**src/rtl/cache_arbiter.sv**
```systemverilog
// Merges icache and dcache line-miss ports onto one adaptor port. CACHE_ARBITER_RR_EN selects round-robin ties.
// A grant drives the adaptor 1 cycle after the request. The grant is held until resp_i, and there is at least 1 idle cycle between grants.
module cache_arbiter #(
  parameter int ADDR_W = 32,
  parameter int LINE_W = 256
) (
  input  logic              clk,
  input  logic              rst,
  input  logic [ADDR_W-1:0] i_address,
  input  logic              i_read,
  output logic [LINE_W-1:0] i_rdata,
  output logic              i_resp,
  input  logic [ADDR_W-1:0] d_address,
  input  logic              d_read,
  input  logic              d_write,
  input  logic [LINE_W-1:0] d_wdata,
  output logic [LINE_W-1:0] d_rdata,
  output logic              d_resp,
  output logic [ADDR_W-1:0] address_o,
  output logic [LINE_W-1:0] line_o,
  output logic              read_o,
  output logic              write_o,
  input  logic [LINE_W-1:0] line_i,
  input  logic              resp_i
);

  typedef enum logic [1:0] {
    IDLE    = 2'd0,
    SERVE_I = 2'd1,
    SERVE_D = 2'd2
  } state_t;

  localparam logic ICACHE = 1'b0;
  localparam logic DCACHE = 1'b1;

  state_t state;
  state_t state_nxt;
  logic   last_grant;
  logic   last_grant_nxt;
  logic   i_req;
  logic   d_req;
  logic   tie_to_d;

  assign i_req = i_read;
  assign d_req = d_read | d_write;

`ifdef CACHE_ARBITER_RR_EN
  // On a tie, grant the requester that was not served last.
  assign tie_to_d = (last_grant == ICACHE);
`else
  assign tie_to_d = 1'b1;
`endif

  always_ff @(posedge clk) begin
    if (rst) begin
      state      <= IDLE;
      last_grant <= ICACHE;
    end else begin
      state      <= state_nxt;
      last_grant <= last_grant_nxt;
    end
  end

  always_comb begin
    state_nxt      = state;
    last_grant_nxt = last_grant;
    case (state)
      IDLE: begin
        if (i_req && d_req) state_nxt = tie_to_d ? SERVE_D : SERVE_I;
        else if (d_req)     state_nxt = SERVE_D;
        else if (i_req)     state_nxt = SERVE_I;
      end
      SERVE_I: begin
        if (resp_i) begin
          state_nxt      = IDLE;
          last_grant_nxt = ICACHE;
        end
      end
      SERVE_D: begin
        if (resp_i) begin
          state_nxt      = IDLE;
          last_grant_nxt = DCACHE;
        end
      end
      default: state_nxt = IDLE;
    endcase
  end

  // Outputs depend only on the registered grant and the live inputs, so IDLE forces everything to zero.
  always_comb begin
    address_o = '0;
    line_o    = '0;
    read_o    = 1'b0;
    write_o   = 1'b0;
    i_rdata   = '0;
    i_resp    = 1'b0;
    d_rdata   = '0;
    d_resp    = 1'b0;
    case (state)
      SERVE_I: begin
        address_o = i_address;
        read_o    = 1'b1;
        if (resp_i) begin
          i_resp  = 1'b1;
          i_rdata = line_i;
        end
      end
      SERVE_D: begin
        address_o = d_address;
        line_o    = d_wdata;
        write_o   = d_write;
        read_o    = d_read & ~d_write;
        if (resp_i) begin
          d_resp  = 1'b1;
          d_rdata = line_i;
        end
      end
      default: ;
    endcase
  end

endmodule
```
**config.mk**
```make
export PLATFORM = ihp-sg13g2
export DESIGN_NAME = cache_arbiter
export DESIGN_NICKNAME = d
export VERILOG_FILES = /design/src/rtl/cache_arbiter.sv
export SDC_FILE = /design/constraint.sdc
export NUM_CORES = 1
export LEC_CHECK = 0
export BUFFER_PORTS_ARGS = -buffer_cell sg13g2_buf_1
export CAP_MARGIN = 20
export CORE_AREA = 18 18 460 463
export CTS_CLUSTER_DIAMETER = 50
export DETAILED_ROUTE_END_ITERATION = 10
export DIE_AREA = 0 0 478 481
export PLACE_DENSITY = 0.3
export SLEW_MARGIN = 5
export SYNTH_ARGS = -nofsm -noshare
export SYNTH_HDL_FRONTEND = slang
export SYNTH_SLANG_ARGS = --single-unit
```
**constraint.sdc**
```tcl
create_clock -name clk -period 1.5 [get_ports clk]
set_clock_uncertainty 0.1 [all_clocks]
set_input_delay 0.15 -clock clk [delete_from_list [all_inputs] [get_ports clk]]
set_output_delay 0.15 -clock clk [all_outputs]
set_load 0.005 [all_outputs]
```
==> results of run 1 <==
-- cell usage in the layout (no fill, tap or decap) --
cell	instances
buf_1	1034
and2_1	732
buf_2	371
buf_8	101
buf_16	76
and2_2	40
a22oi_1	33
inv_1	32
buf_4	16
antennanp	14
nor2b_2	2
nor2b_1	2
nor3_1	2
dfrbpq_2	2
tiehi	2
inv_2	1
a21o_1	1
nor2_1	1
nor4_1	1
-- where the power goes --
group | internal [W] | switching [W]
combinational | 0.00130 | 0.00137
clock | 0.000289 | 0.0000470
sequential | 0.0000770 | 0.00000150
total | 0.00166 | 0.00142
-- final cells by class --
type                       count  area [um2]  area share
tie                            2        14.5    0.000584
antenna                       14        76.2     0.00307
timing repair buffer        1595       16800       0.676
sequential                     2         102     0.00409
inverter                      33         181     0.00731
clock buffer                   3         136     0.00548
multi-input combinational    814        7530       0.303
-- logic make-up (layout without fill, tap and decap cells) --
logic type      after synthesis  in the layout  synth area share
compound gates               34             34            0.0371
flops                         2              2           0.00981
other cells                   1             16          0.000726
simple gates                780            780             0.709
buf+inv                     128           1631             0.244
-- stage by stage --
stage | cells | setup TNS, ns | util | cell area, um2
final | 2463 | -0.0204 | 0.127 | 24800
after global routing | 2463 | -33.81 | 0.127 | 24800
after CTS | 2427 | -12.47 | 0.114 | 22300
after detailed placement | 2413 | -8.78 | 0.104 | 20200
after global placement | 2408 | -0.269 | 0.103 | 20200
after floorplan | 946 | 0 | - | 10000
-- cells in the mapped netlist, drive strengths merged --
cell / count / area (um2)
a21o: 1 / 12.7
a22oi: 33 / 358
and2: 772 / 7000
buf: 95 / 2260
dfrbpq: 2 / 98.0
inv: 33 / 180
nor2: 1 / 7.26
nor2b: 4 / 39.9
nor3: 2 / 18.1
nor4: 1 / 10.9
tiehi: 1 / 7.26
-- worst max path at each step --
| stage | slack [ns] | end | cells after the start |
|---|---|---|---|
| floorplan | 0.40 | i_rdata[100] | 7 |
| global placement | -0.17 | address_o[10] | 7 |
| detailed placement | -0.19 | d_rdata[24] | 9 |
| CTS | -0.09 | address_o[10] | 7 |
| global route | -0.16 | i_rdata[159] | 9 |
| finish | -0.02 | address_o[10] | 8 |
-- per-layer routing --
metal	track usage	up-vias	part of all wire
Metal1	-	5824	-
Metal3	0.164	679	0.48
Metal4	0.0155	128	0.051
Metal5	0.00346	-	0.012
Metal2	0.198	6695	0.46
-- timing repair --
| action | in CTS | in global routing |
|---|---|---|
| setup buffers | 12 | 28 |
| gates cloned | 0 | 0 |
| gates resized for setup | 356 | 377 |
| endpoints found under the setup margin | 629 | 582 |
| hold endpoints to repair | 0 | 0 |
| pin swaps | 7 | 3 |
==> results.md, run 1 <==
* Max-fanout violation count at 1
* First-pass GRT wire length at just over 200,000 um
* Yosys Warn Count at 1
* Antenna violations before repair at 57
* Hpwl dp at approximately 170,000 um
* Number of I/O port buffers at between 1,000 and 1,500
* Worst-path clk slew at roughly 0.02 ns
* Clk sinks at 2
* # Taps at 0
* Largest net degree at the start of global routing at 9
* Inserted Clock Buffers at 3
* Max cap viols at 0
* WP buf/inv at 6
* Measured slew at the worst slew-check pin at around 0.44 ns
* Share of cells above drive strength 1 at 0.249
* Htree depth at 1
* Tot Pwr at 0.00310 W
* Wl on Metal2 at between 80,000 and 90,000 um
* Boundary pin count at around 1,400
* Biggest register: state
* DR vias/cell at between 5 and 6
* Largest register FFs at 2
* Vias at between 10,000 and 15,000
* Post-Syn Area at approximately 10000 um2
* Hold Path End: state[0]$_SDFFE_PP0P_
* Post-DRT Antenna Nets at 0
* Global route overflow at 0
* Row count at between 100 and 150
* Power density cells at 125 nW/um2
* Worst setup SP type: register
* CP Data Required Time at 1.25 ns
* Leakage at ~11,000 nW
* FF-to-FF path depth at 4
* Dpl ws at -0.193 ns
* Crit path arrival time at around 1.3 ns
* # nets final at 3,033
* Highest clock rate at between 0.6 and 0.7 GHz
* Initial DRC count at 1,202
* First-pass DRT Iterations at 7
* Final Max Tran Viols at 0
* Peak supply drop at around 2.2 mV
* Worst hold path depth at 2
* Worst hold path type: input pin to register
* CTS tree: done
* Seq cells post-synth at 2
* Drt total wl at 177,000 um
* Setup crit end kind: output port
* Vias in the first global route at ~14,000
* Reg2reg setup slack at roughly 0.65 ns
* Die area at 230,000 um2
* Later-pin clock latency in the skew report at 0.13 ns
* Period utilization at 1.01
* Netlist cell types at 16
* Crit path cell chain: nor2b_2 -> buf_4 -> buf_16 -> buf_16 -> buf_8 -> a22oi_1 -> inv_2 -> buf_8
* Syn_area_per_cell at between 10 and 15 um2
* Slew HR at 0.823
* # setup viols final at 1
* Crit Path Class: register to output port
* Final min period at about 1.5 ns
* Routed len/inst at about 72 um
* Violated checks: max-fanout violations, negative setup slack
* Top Registers: state (2)
* Routed wl Metal4 at around 9000 um
* Core Area at 195,000 um2
* Gp weighted congestion at 0.850
* All-Layer GR Usage at 0.0942
* Clock Tree Buf Depth at 2
* Sequential fraction of the synthesis area at 0.00981
* Hold_sp: rst
* Synth Instances at approximately 950
* Hold Slack at ~0.13 ns
* WL Metal3 at ~85,000 um
* Clk Tree Root Cell: buf_16
* CP max stage delay at between 0.3 and 0.4 ns
* Max FO, Critical Path at 8
* Final WS setup at -0.0204 ns
* Number of fill cells at around 15,000
* Crit path max-delay cell type: a22oi_1
* Horiz. Die Dim at between 400 and 500 um
* Hold Buf Count CTS at 0
* Family with the most delay on the worst path: buffers and inverters
* DRC at 0
* Die height at between 400 and 500 um
* RSZ-0062 raised after global routing: true
* Status: complete, but fails checks
* RR Endpoint: state[1]$_SDFFE_PP0P_
* Final count of hold timing violations at 0
* RR Startpoint: state[1]$_SDFFE_PP0P_
* Setup crit start: state[0]$_SDFFE_PP0P_
* Area growth from synthesis to layout at 148%
* Starting Density at 0.0512
Power figures use the tool's default switching activity.
==> run 2: changes to the inputs <==
REMOVE_ABC_BUFFERS = 1   (was unset)
clock period = 1.7 ns   (was 1.5 ns; I/O delays follow)
==> run 2 against run 1 <==
Effect of this change:
- the flow now finishes without violations
- wire length up 6.8%
- register-to-register slack improved by 0.38 ns
- hold slack got worse by 0.0076 ns
- combinational power fell by 21%
- critical endpoint is now line_o[14]
- largest cell class unchanged
- highest routed layer unchanged
==> results.md, run 2 (synthesis gave the netlist of run 1 again) <==
* Status: finished clean
* Final min period at ~1.6 ns
* Fin area at 21,700 um2 (-13%)
* Measured slew at the worst slew-check pin at 0.307 ns (-0.136 ns)
* Leakage at 10,900 nW (+0.64%)
* Setup crit end kind: output port
* Worst-path clk slew at 0.02 ns (about the same)
* CTS tree: done
* Slew HR at 0.878 (+0.0542)
* Dpl ws at 0.0701 ns (+0.263 ns)
* First-pass GRT wire length at 218,000 um (+5.0%)
* Row count at 117 (unchanged)
* Peak supply drop at 4.88 mV (+130%)
* Clock share of power at 0.124 (+0.012)
* Period utilization at 0.947
* # nets final at 2,992 (-1.4%)
* # setup viols final at 0 (-1)
* RSZ-0062 raised after global routing: true
* NetSw at 0.00125 W (-12%)
* Die area at 230,000 um2 (unchanged)
* Critical path endpoint: line_o[14]
* Setup crit start: state[1]$_SDFFE_PP0P_
* Most frequent cells in the layout: 1,370 x buf_1, 770 x and2_1, 142 x buf_8
* Worst hold path type: input pin to register
* Post-DRT Antenna Nets at 0 (unchanged)
* Commonest non-fill, non-tap cell in the layout: buf_1
* Int Power at 0.00122 W (-26%)
* Global route overflow at 0 (unchanged)
* WP depth at 7 (-1)
* DR vias/cell at 5.29 (-2.3%)
* Largest register FFs at 2 (unchanged)
* Gp weighted congestion at 0.700 (-18%)
* Final count of hold timing violations at 0 (unchanged)
* Area growth from synthesis to layout at 117%
* Core Area at 195,000 um2 (unchanged)
* Clk sinks at 2 (unchanged)
* Number of I/O port buffers at 1,385 (unchanged)
* Max FO, Critical Path at 8 (unchanged)
* Crit path top cell by count: buf_1
* Boundary pin count at 1,386 (unchanged)
* Drt total wl at 189,000 um (+6.8%)
* Tot Pwr at 0.00249 W (-20%)
* Hold Slack at 0.118 ns (-0.00762 ns)
* Hold Buf Count CTS at 0 (unchanged)
* Vias in the first global route at 12,800 (-6.2%)
* Worst setup SP type: register
* Die height at 481 um (unchanged)
* Share of cells above drive strength 1 at 0.0797 (-0.169)
* Number of fill cells at 15,400 (+2.2%)
* Clk Tree Root Cell: buf_16
* Inserted Clock Buffers at 3 (unchanged)
* Power density cells at 115 nW/um2 (-7.9%)
* Highest clock rate at 0.621 GHz
* FF-to-FF path depth at 2 (-2)
* Vias at 12,800 (-4.0%)
* WP buf/inv at 5 (-1)
* RR Endpoint: state[1]$_SDFFE_PP0P_
* Crit path arrival time at 1.34 ns (+0.07 ns)
* All-Layer GR Usage at 0.101 (+0.00671)
* Routed len/inst at 78.1 um (+8.7%)
* Htree depth at 1 (unchanged)
* Largest net degree at the start of global routing at 9 (unchanged)
* Family with the most delay on the worst path: buffers and inverters
* Placed Area at 21,400 um2 (+5.6%)
* Starting Density at 0.0512 (unchanged)
* DRC at 0 (unchanged)
* WL Metal3 at 77,400 um (-8.7%)
* Final core occ at 0.111 (-0.0161)
* Max-fanout violation count at 0 (-1)
* Hpwl dp at 184,000 um (+8.4%)
* Sw Share at 0.504 (+0.0447)
* Final WS setup at 0.0900 ns (+0.110 ns)
* Biggest register: state
* Max cap viols at 0 (unchanged)
* Horiz. Die Dim at 478 um (unchanged)
* Reg2reg setup slack at 1.03 ns (+0.38 ns)
* # Taps at 0 (unchanged)
* Crit path cell chain: nor2b_2 -> buf_8 -> buf_2 -> buf_1 -> buf_1 -> and2_1 -> buf_1
* Clock Tree Buf Depth at 2 (unchanged)
* Top Registers: state (2)
* Crit path max-delay cell type: dfrbpq_1
* Routed wl Metal4 at 6090 um (-33%)
* RR Startpoint: state[1]$_SDFFE_PP0P_
* Crit Path Class: register to output port
* First-pass DRT Iterations at 4 (-3)
* CP max stage delay at 0.22 ns (-0.12 ns)
* Wl on Metal2 at 105,000 um (+29%)
* CP Data Required Time at 1.43 ns (+0.18 ns)
* Comb pwr share at 0.848 (-0.015)
* Antenna violations before repair at 74 (+30%)
* Final Max Tran Viols at 0 (unchanged)
* Later-pin clock latency in the skew report at 0.12 ns (about the same)
* Initial DRC count at 983 (-18%)
* Seq pwr share at 0.028 (+0.003)
==> run 2: cell count changes in the layout (fill, tap and decap cells not counted), sizes merged <==
cell       previous run  this run
antennanp            14        12
buf                1598      1557
==> run 2: stage by stage <==
stage          setup TNS [ns]  cells
3_3_place_gp                0   2404
4_1_cts             -0.000137   2408
3_5_place_dp                0   2404
2_1_floorplan        -3106.53    851
5_1_grt              -0.00312   2418
6_report                    0   2420
==> run 2: what timing repair did <==
action	in CTS	in global routing
setup buffers	1	0
setup endpoints to repair	29	202
gates resized for setup	9	22
pin swaps	0	0
==> run 2: power groups by stage <==
stage	clock network, W	logic [W]	registers (W)
floorplan	0	0.000714	0.0000690
global placement	0	0.00217	0.0000693
detailed placement	0	0.00215	0.0000694
CTS	0.000300	0.00216	0.0000691
global route	0.000302	0.00231	0.0000698
finish	0.000309	0.00211	0.0000696
==> run 2: final cells by class <==
type,count,area [um2],share of cell area
flip-flops and latches,2,99.8,0.00460
repair buffers,1554,13700,0.633
diodes,12,65.3,0.00301
tie cells,2,14.5,0.000670
inverters,33,180,0.00829
clock buffers,3,136,0.00628
multi-input cells,814,7460,0.344
==> run 2: worst min path at each step <==
| stage | from | end | slack, ns | cells past startpoint |
|---|---|---|---|---|
| 2_1_floorplan | rst | state[0]$_SDFFE_PP0P_ | 0.13 | 1 |
| 3_5_place_dp | state[0]$_SDFFE_PP0P_ | state[1]$_SDFFE_PP0P_ | 0.21 | 1 |
| 6_report | rst | state[0]$_SDFFE_PP0P_ | 0.12 | 2 |
| 4_1_cts | rst | state[0]$_SDFFE_PP0P_ | 0.13 | 2 |
| 3_3_place_gp | state[1]$_SDFFE_PP0P_ | state[0]$_SDFFE_PP0P_ | 0.21 | 1 |
| 5_1_grt | rst | state[0]$_SDFFE_PP0P_ | 0.15 | 2 |
==> run 2: worst reg2reg max path: stages, from the launching register on <==
cell and delay, ns:
dfrbpq_1 0.21, and2_1 0.09, nor4_1 0.13
==> run 2: metal layers <==
| metal | share of wire | vias to the layer above | track usage |
|---|---|---|---|
| Metal1 | - | 5735 | - |
| Metal2 | 0.55 | 6418 | 0.259 |
| Metal3 | 0.41 | 567 | 0.149 |
| Metal4 | 0.032 | 72 | 0.00636 |
| Metal5 | 0.0036 | - | 0.000308 |
==> run 3: changes to the inputs <==
ABC_AREA = 1   (was unset)
CORE_AREA = 18 18 451 454   (was 18 18 460 463)
DIE_AREA = 0 0 469 472   (was 0 0 478 481)
PLACE_DENSITY = 0.31   (was 0.3)
==> run 3 against run 2 <==
Effect of this change:
- die area down 3.7%
- clock power about the same
- highest routed layer unchanged
- sequential power up 7.9%
- core utilization up 0.28 points
- fmax down 0.21%
- critical path depth up 1
==> results.md, run 3 <==
* Clk sinks at 2 (unchanged)
* Status: finished clean
* Area growth from synthesis to layout at 103%
* Post-DRT Antenna Nets at 0 (unchanged)
* Top cell type's share of synthesized area at 0.220 (-0.481)
* # Taps at 0 (unchanged)
* Row count at 115 (-1.7%)
* Clk Tree Root Cell: buf_16
* Worst hold path type: input pin to register
* Worst setup SP type: register
* Gp weighted congestion at 0.826 (+18%)
* DR vias/cell at 5.06 (-4.2%)
* FF+latch area at 99.8 um2 (unchanged)
* Crit path cell chain: nor2b_2 -> inv_4 -> buf_4 -> buf_1 -> buf_1 -> buf_2 -> nor2b_1 -> buf_1
* CP max stage delay at 0.19 ns (-0.03 ns)
* Drt total wl at 176,000 um (-6.9%)
* Most frequent cells in the layout: 1,455 x buf_1, 314 x nor2_1, 293 x inv_1
* # nets final at 3,289 (+9.9%)
* Peak supply drop at 0.823 mV (-83%)
* Netlist cell types at 18 (+2)
* Sw Share at 0.568 (+0.0644)
* Horiz. Die Dim at 469 um (-1.9%)
* Core Area at 188,000 um2 (-3.7%)
* Crit path max-delay cell type: dfrbpq_1
* Clock Tree Buf Depth at 2 (unchanged)
* Comb pwr share at 0.873 (+0.025)
* Measured slew at the worst slew-check pin at 0.307 ns (+0.000160 ns)
* Dpl ws at 0.106 ns (+0.0361 ns)
* Setup crit end kind: output port
* Htree depth at 1 (unchanged)
* Post-synth top area cell: nor2b_1
* Crit path top cell by count: buf_1
* # setup viols final at 0 (unchanged)
* Vias at 13,700 (+7.1%)
* Commonest non-fill, non-tap cell in the layout: buf_1
* Max FO, Critical Path at 8 (unchanged)
* Routed len/inst at 65.0 um (-17%)
* Number of fill cells at 14,800 (-3.3%)
* Global route overflow at 0 (unchanged)
* Hold Buf Count CTS at 0 (unchanged)
* Final count of hold timing violations at 0 (unchanged)
* Multi-input logic area at 7480 um2 (+0.29%)
* Inserted Clock Buffers at 3 (unchanged)
* Largest register FFs at 2 (unchanged)
* Max cap viols at 0 (unchanged)
* Crit Path Class: register to output port
* Final min period at 1.61 ns (+0.00332 ns)
* Hpwl dp at 171,000 um (-7.2%)
* Clock share of power at 0.102 (-0.022)
* Later-pin clock latency in the skew report at 0.12 ns (about the same)
* Sequential fraction of the synthesis area at 0.00928 (-0.000530)
* Yosys Warn Count at 1 (unchanged)
* CTS tree: done
* Top post-synthesis cells by count: 316 x nor2_1, 293 x inv_1, 256 x nor2b_1, 203 x nor2_2, 37 x nand2_1
* Biggest register: state
* Share of cells above drive strength 1 at 0.115 (+0.0349)
* First-pass GRT wire length at 209,000 um (-4.0%)
* NetSw at 0.00173 W (+38%)
* Final WS setup at 0.0867 ns (-0.00332 ns)
* Family with the most delay on the worst path: buffers and inverters
* Top_reg_cell synth: dfrbpq_1
* CP Data Required Time at 1.43 ns (about the same)
* Largest net degree at the start of global routing at 9 (unchanged)
* Final Max Tran Viols at 0 (unchanged)
* Die height at 472 um (-1.9%)
* Antenna violations before repair at 29 (-61%)
* Highest clock rate at 0.620 GHz (-0.21%)
* Seq cells post-synth at 2 (unchanged)
* Initial DRC count at 885 (-10%)
* Tot Pwr at 0.00305 W (+22%)
* Number of I/O port buffers at 1,385 (unchanged)
* WP buf/inv at 6 (+1)
* Boundary pin count at 1,386 (unchanged)
* Leakage at 10,400 nW (-4.7%)
* Syn_area_per_cell at 8.50 um2 (-20%)
* Synth Instances at 1,243 (+32%)
* All-Layer GR Usage at 0.0979 (-0.00305)
* Cell with the most instances after synthesis: nor2_1
* Post-Syn Area at 10,600 um2 (+5.7%)
* Int Power at 0.00131 W (+6.6%)
* Power density cells at 142 nW/um2 (+24%)
* Max-fanout violation count at 0 (unchanged)
* Worst-path clk slew at 0.02 ns (about the same)
* Top Registers: state (2)
* Vias in the first global route at 14,400 (+13%)
* Period utilization at 0.949 (+0.00195)
* DRC at 0 (unchanged)
* First-pass DRT Iterations at 5 (+1)
* Starting Density at 0.0562 (+0.00502)
* Top post-synthesis cells by area: nor2b_1 22%, nor2_1 22%, nor2_2 21%
* Crit path arrival time at 1.34 ns (about the same)
* Die area at 221,000 um2 (-3.7%)
* RSZ-0062 raised after global routing: false
* Seq pwr share at 0.025 (-0.003)
* Slew HR at 0.878 (about the same)
## run 3: cell count changes after synthesis, moves of 4 or more
cell     before  now
and2_1      772    0
nor2_1        1  316
inv_1        33  293
nor2b_1       3  256
nor2_2        0  203
nand2_1       0   37
o21ai_1       0   34
a22oi_1      33    0
buf_16       24    0
buf_4        12   27
buf_1         3   10
buf_8        32   28
## run 3: metal layers
metal	part of all wire	track usage	wire length, um	vias to the layer above
Metal1	-	-	-	6322
Metal2	0.46	0.211	81700	6804
Metal3	0.48	0.170	84600	486
Metal4	0.050	0.0153	8880	94
Metal5	0.0051	0.000820	899	-
## run 3: logic make-up (layout without fill, tap and decap cells)
group | count (synthesis) | count (layout) | synth area share
AO/OA/AOI/OAI | 36 | 36 | 0.0309
flip-flops | 2 | 2 | 0.00928
XOR/XNOR | 1 | 1 | 0.00137
AND/OR/NAND/NOR | 815 | 815 | 0.675
other | 1 | 4 | 0.000687
buffers and inverters | 388 | 1849 | 0.283
## run 3: timing repair
action,4_1_cts,5_1_grt
endpoints found under the setup margin,4,166
hold endpoints to repair,0,0
pin swaps,0,1
gates resized for setup,2,27
setup buffers,0,1
## run 3: power groups by stage
stage	Clock [W]	Sequential (W)	Combinational (W)
CTS	0.000301	0.0000743	0.00268
detailed placement	0	0.0000747	0.00266
global placement	0	0.0000749	0.00268
finish	0.000310	0.0000751	0.00266
floorplan	0	0.0000751	0.000925
global route	0.000309	0.0000757	0.00290
## run 3: final cells by class
cell class	count	area share
tie	2	0.000678
multi-input combinational	852	0.350
sequential	2	0.00466
inverter	297	0.0764
clock buffer	3	0.00636
timing repair buffer	1549	0.562
antenna	2	0.000509
## run 3: worst reg2reg max path, stage by stage (launching register included)
cell      delay, ns
dfrbpq_1       0.18
buf_1          0.10
nor2_1         0.14
nand3_1        0.11
a21oi_1        0.10
nor2_1         0.04
## run 3: worst paths after layout
path / from / end / slack (ns) / depth (start not counted)
worst min register to register: state[0]$_SDFFE_PP0P_ / state[0]$_SDFFE_PP0P_ / 0.22 / 2
worst min-delay path: rst / state[1]$_SDFFE_PP0P_ / 0.12 / 2
worst max register to register: state[1]$_SDFFE_PP0P_ / state[0]$_SDFFE_PP0P_ / 0.81 / 5
worst max-delay path: state[1]$_SDFFE_PP0P_ / line_o[228] / 0.09 / 8
## run 3: stage by stage
| stage | instances | TNS, ns | area (um2) | utilization | hold WS, ns |
|---|---|---|---|---|---|
| 2_1_floorplan | 1153 | -388.29 | 9210 | - | 0.123 |
| 3_3_place_gp | 2701 | 0 | 21200 | 0.113 | 0.226 |
| 3_5_place_dp | 2701 | 0 | 21200 | 0.113 | 0.235 |
| 4_1_cts | 2704 | 0 | 21300 | 0.113 | 0.115 |
| 5_1_grt | 2707 | 0 | 21400 | 0.114 | 0.115 |
| 6_report | 2707 | 0 | 21400 | 0.114 | 0.117 |
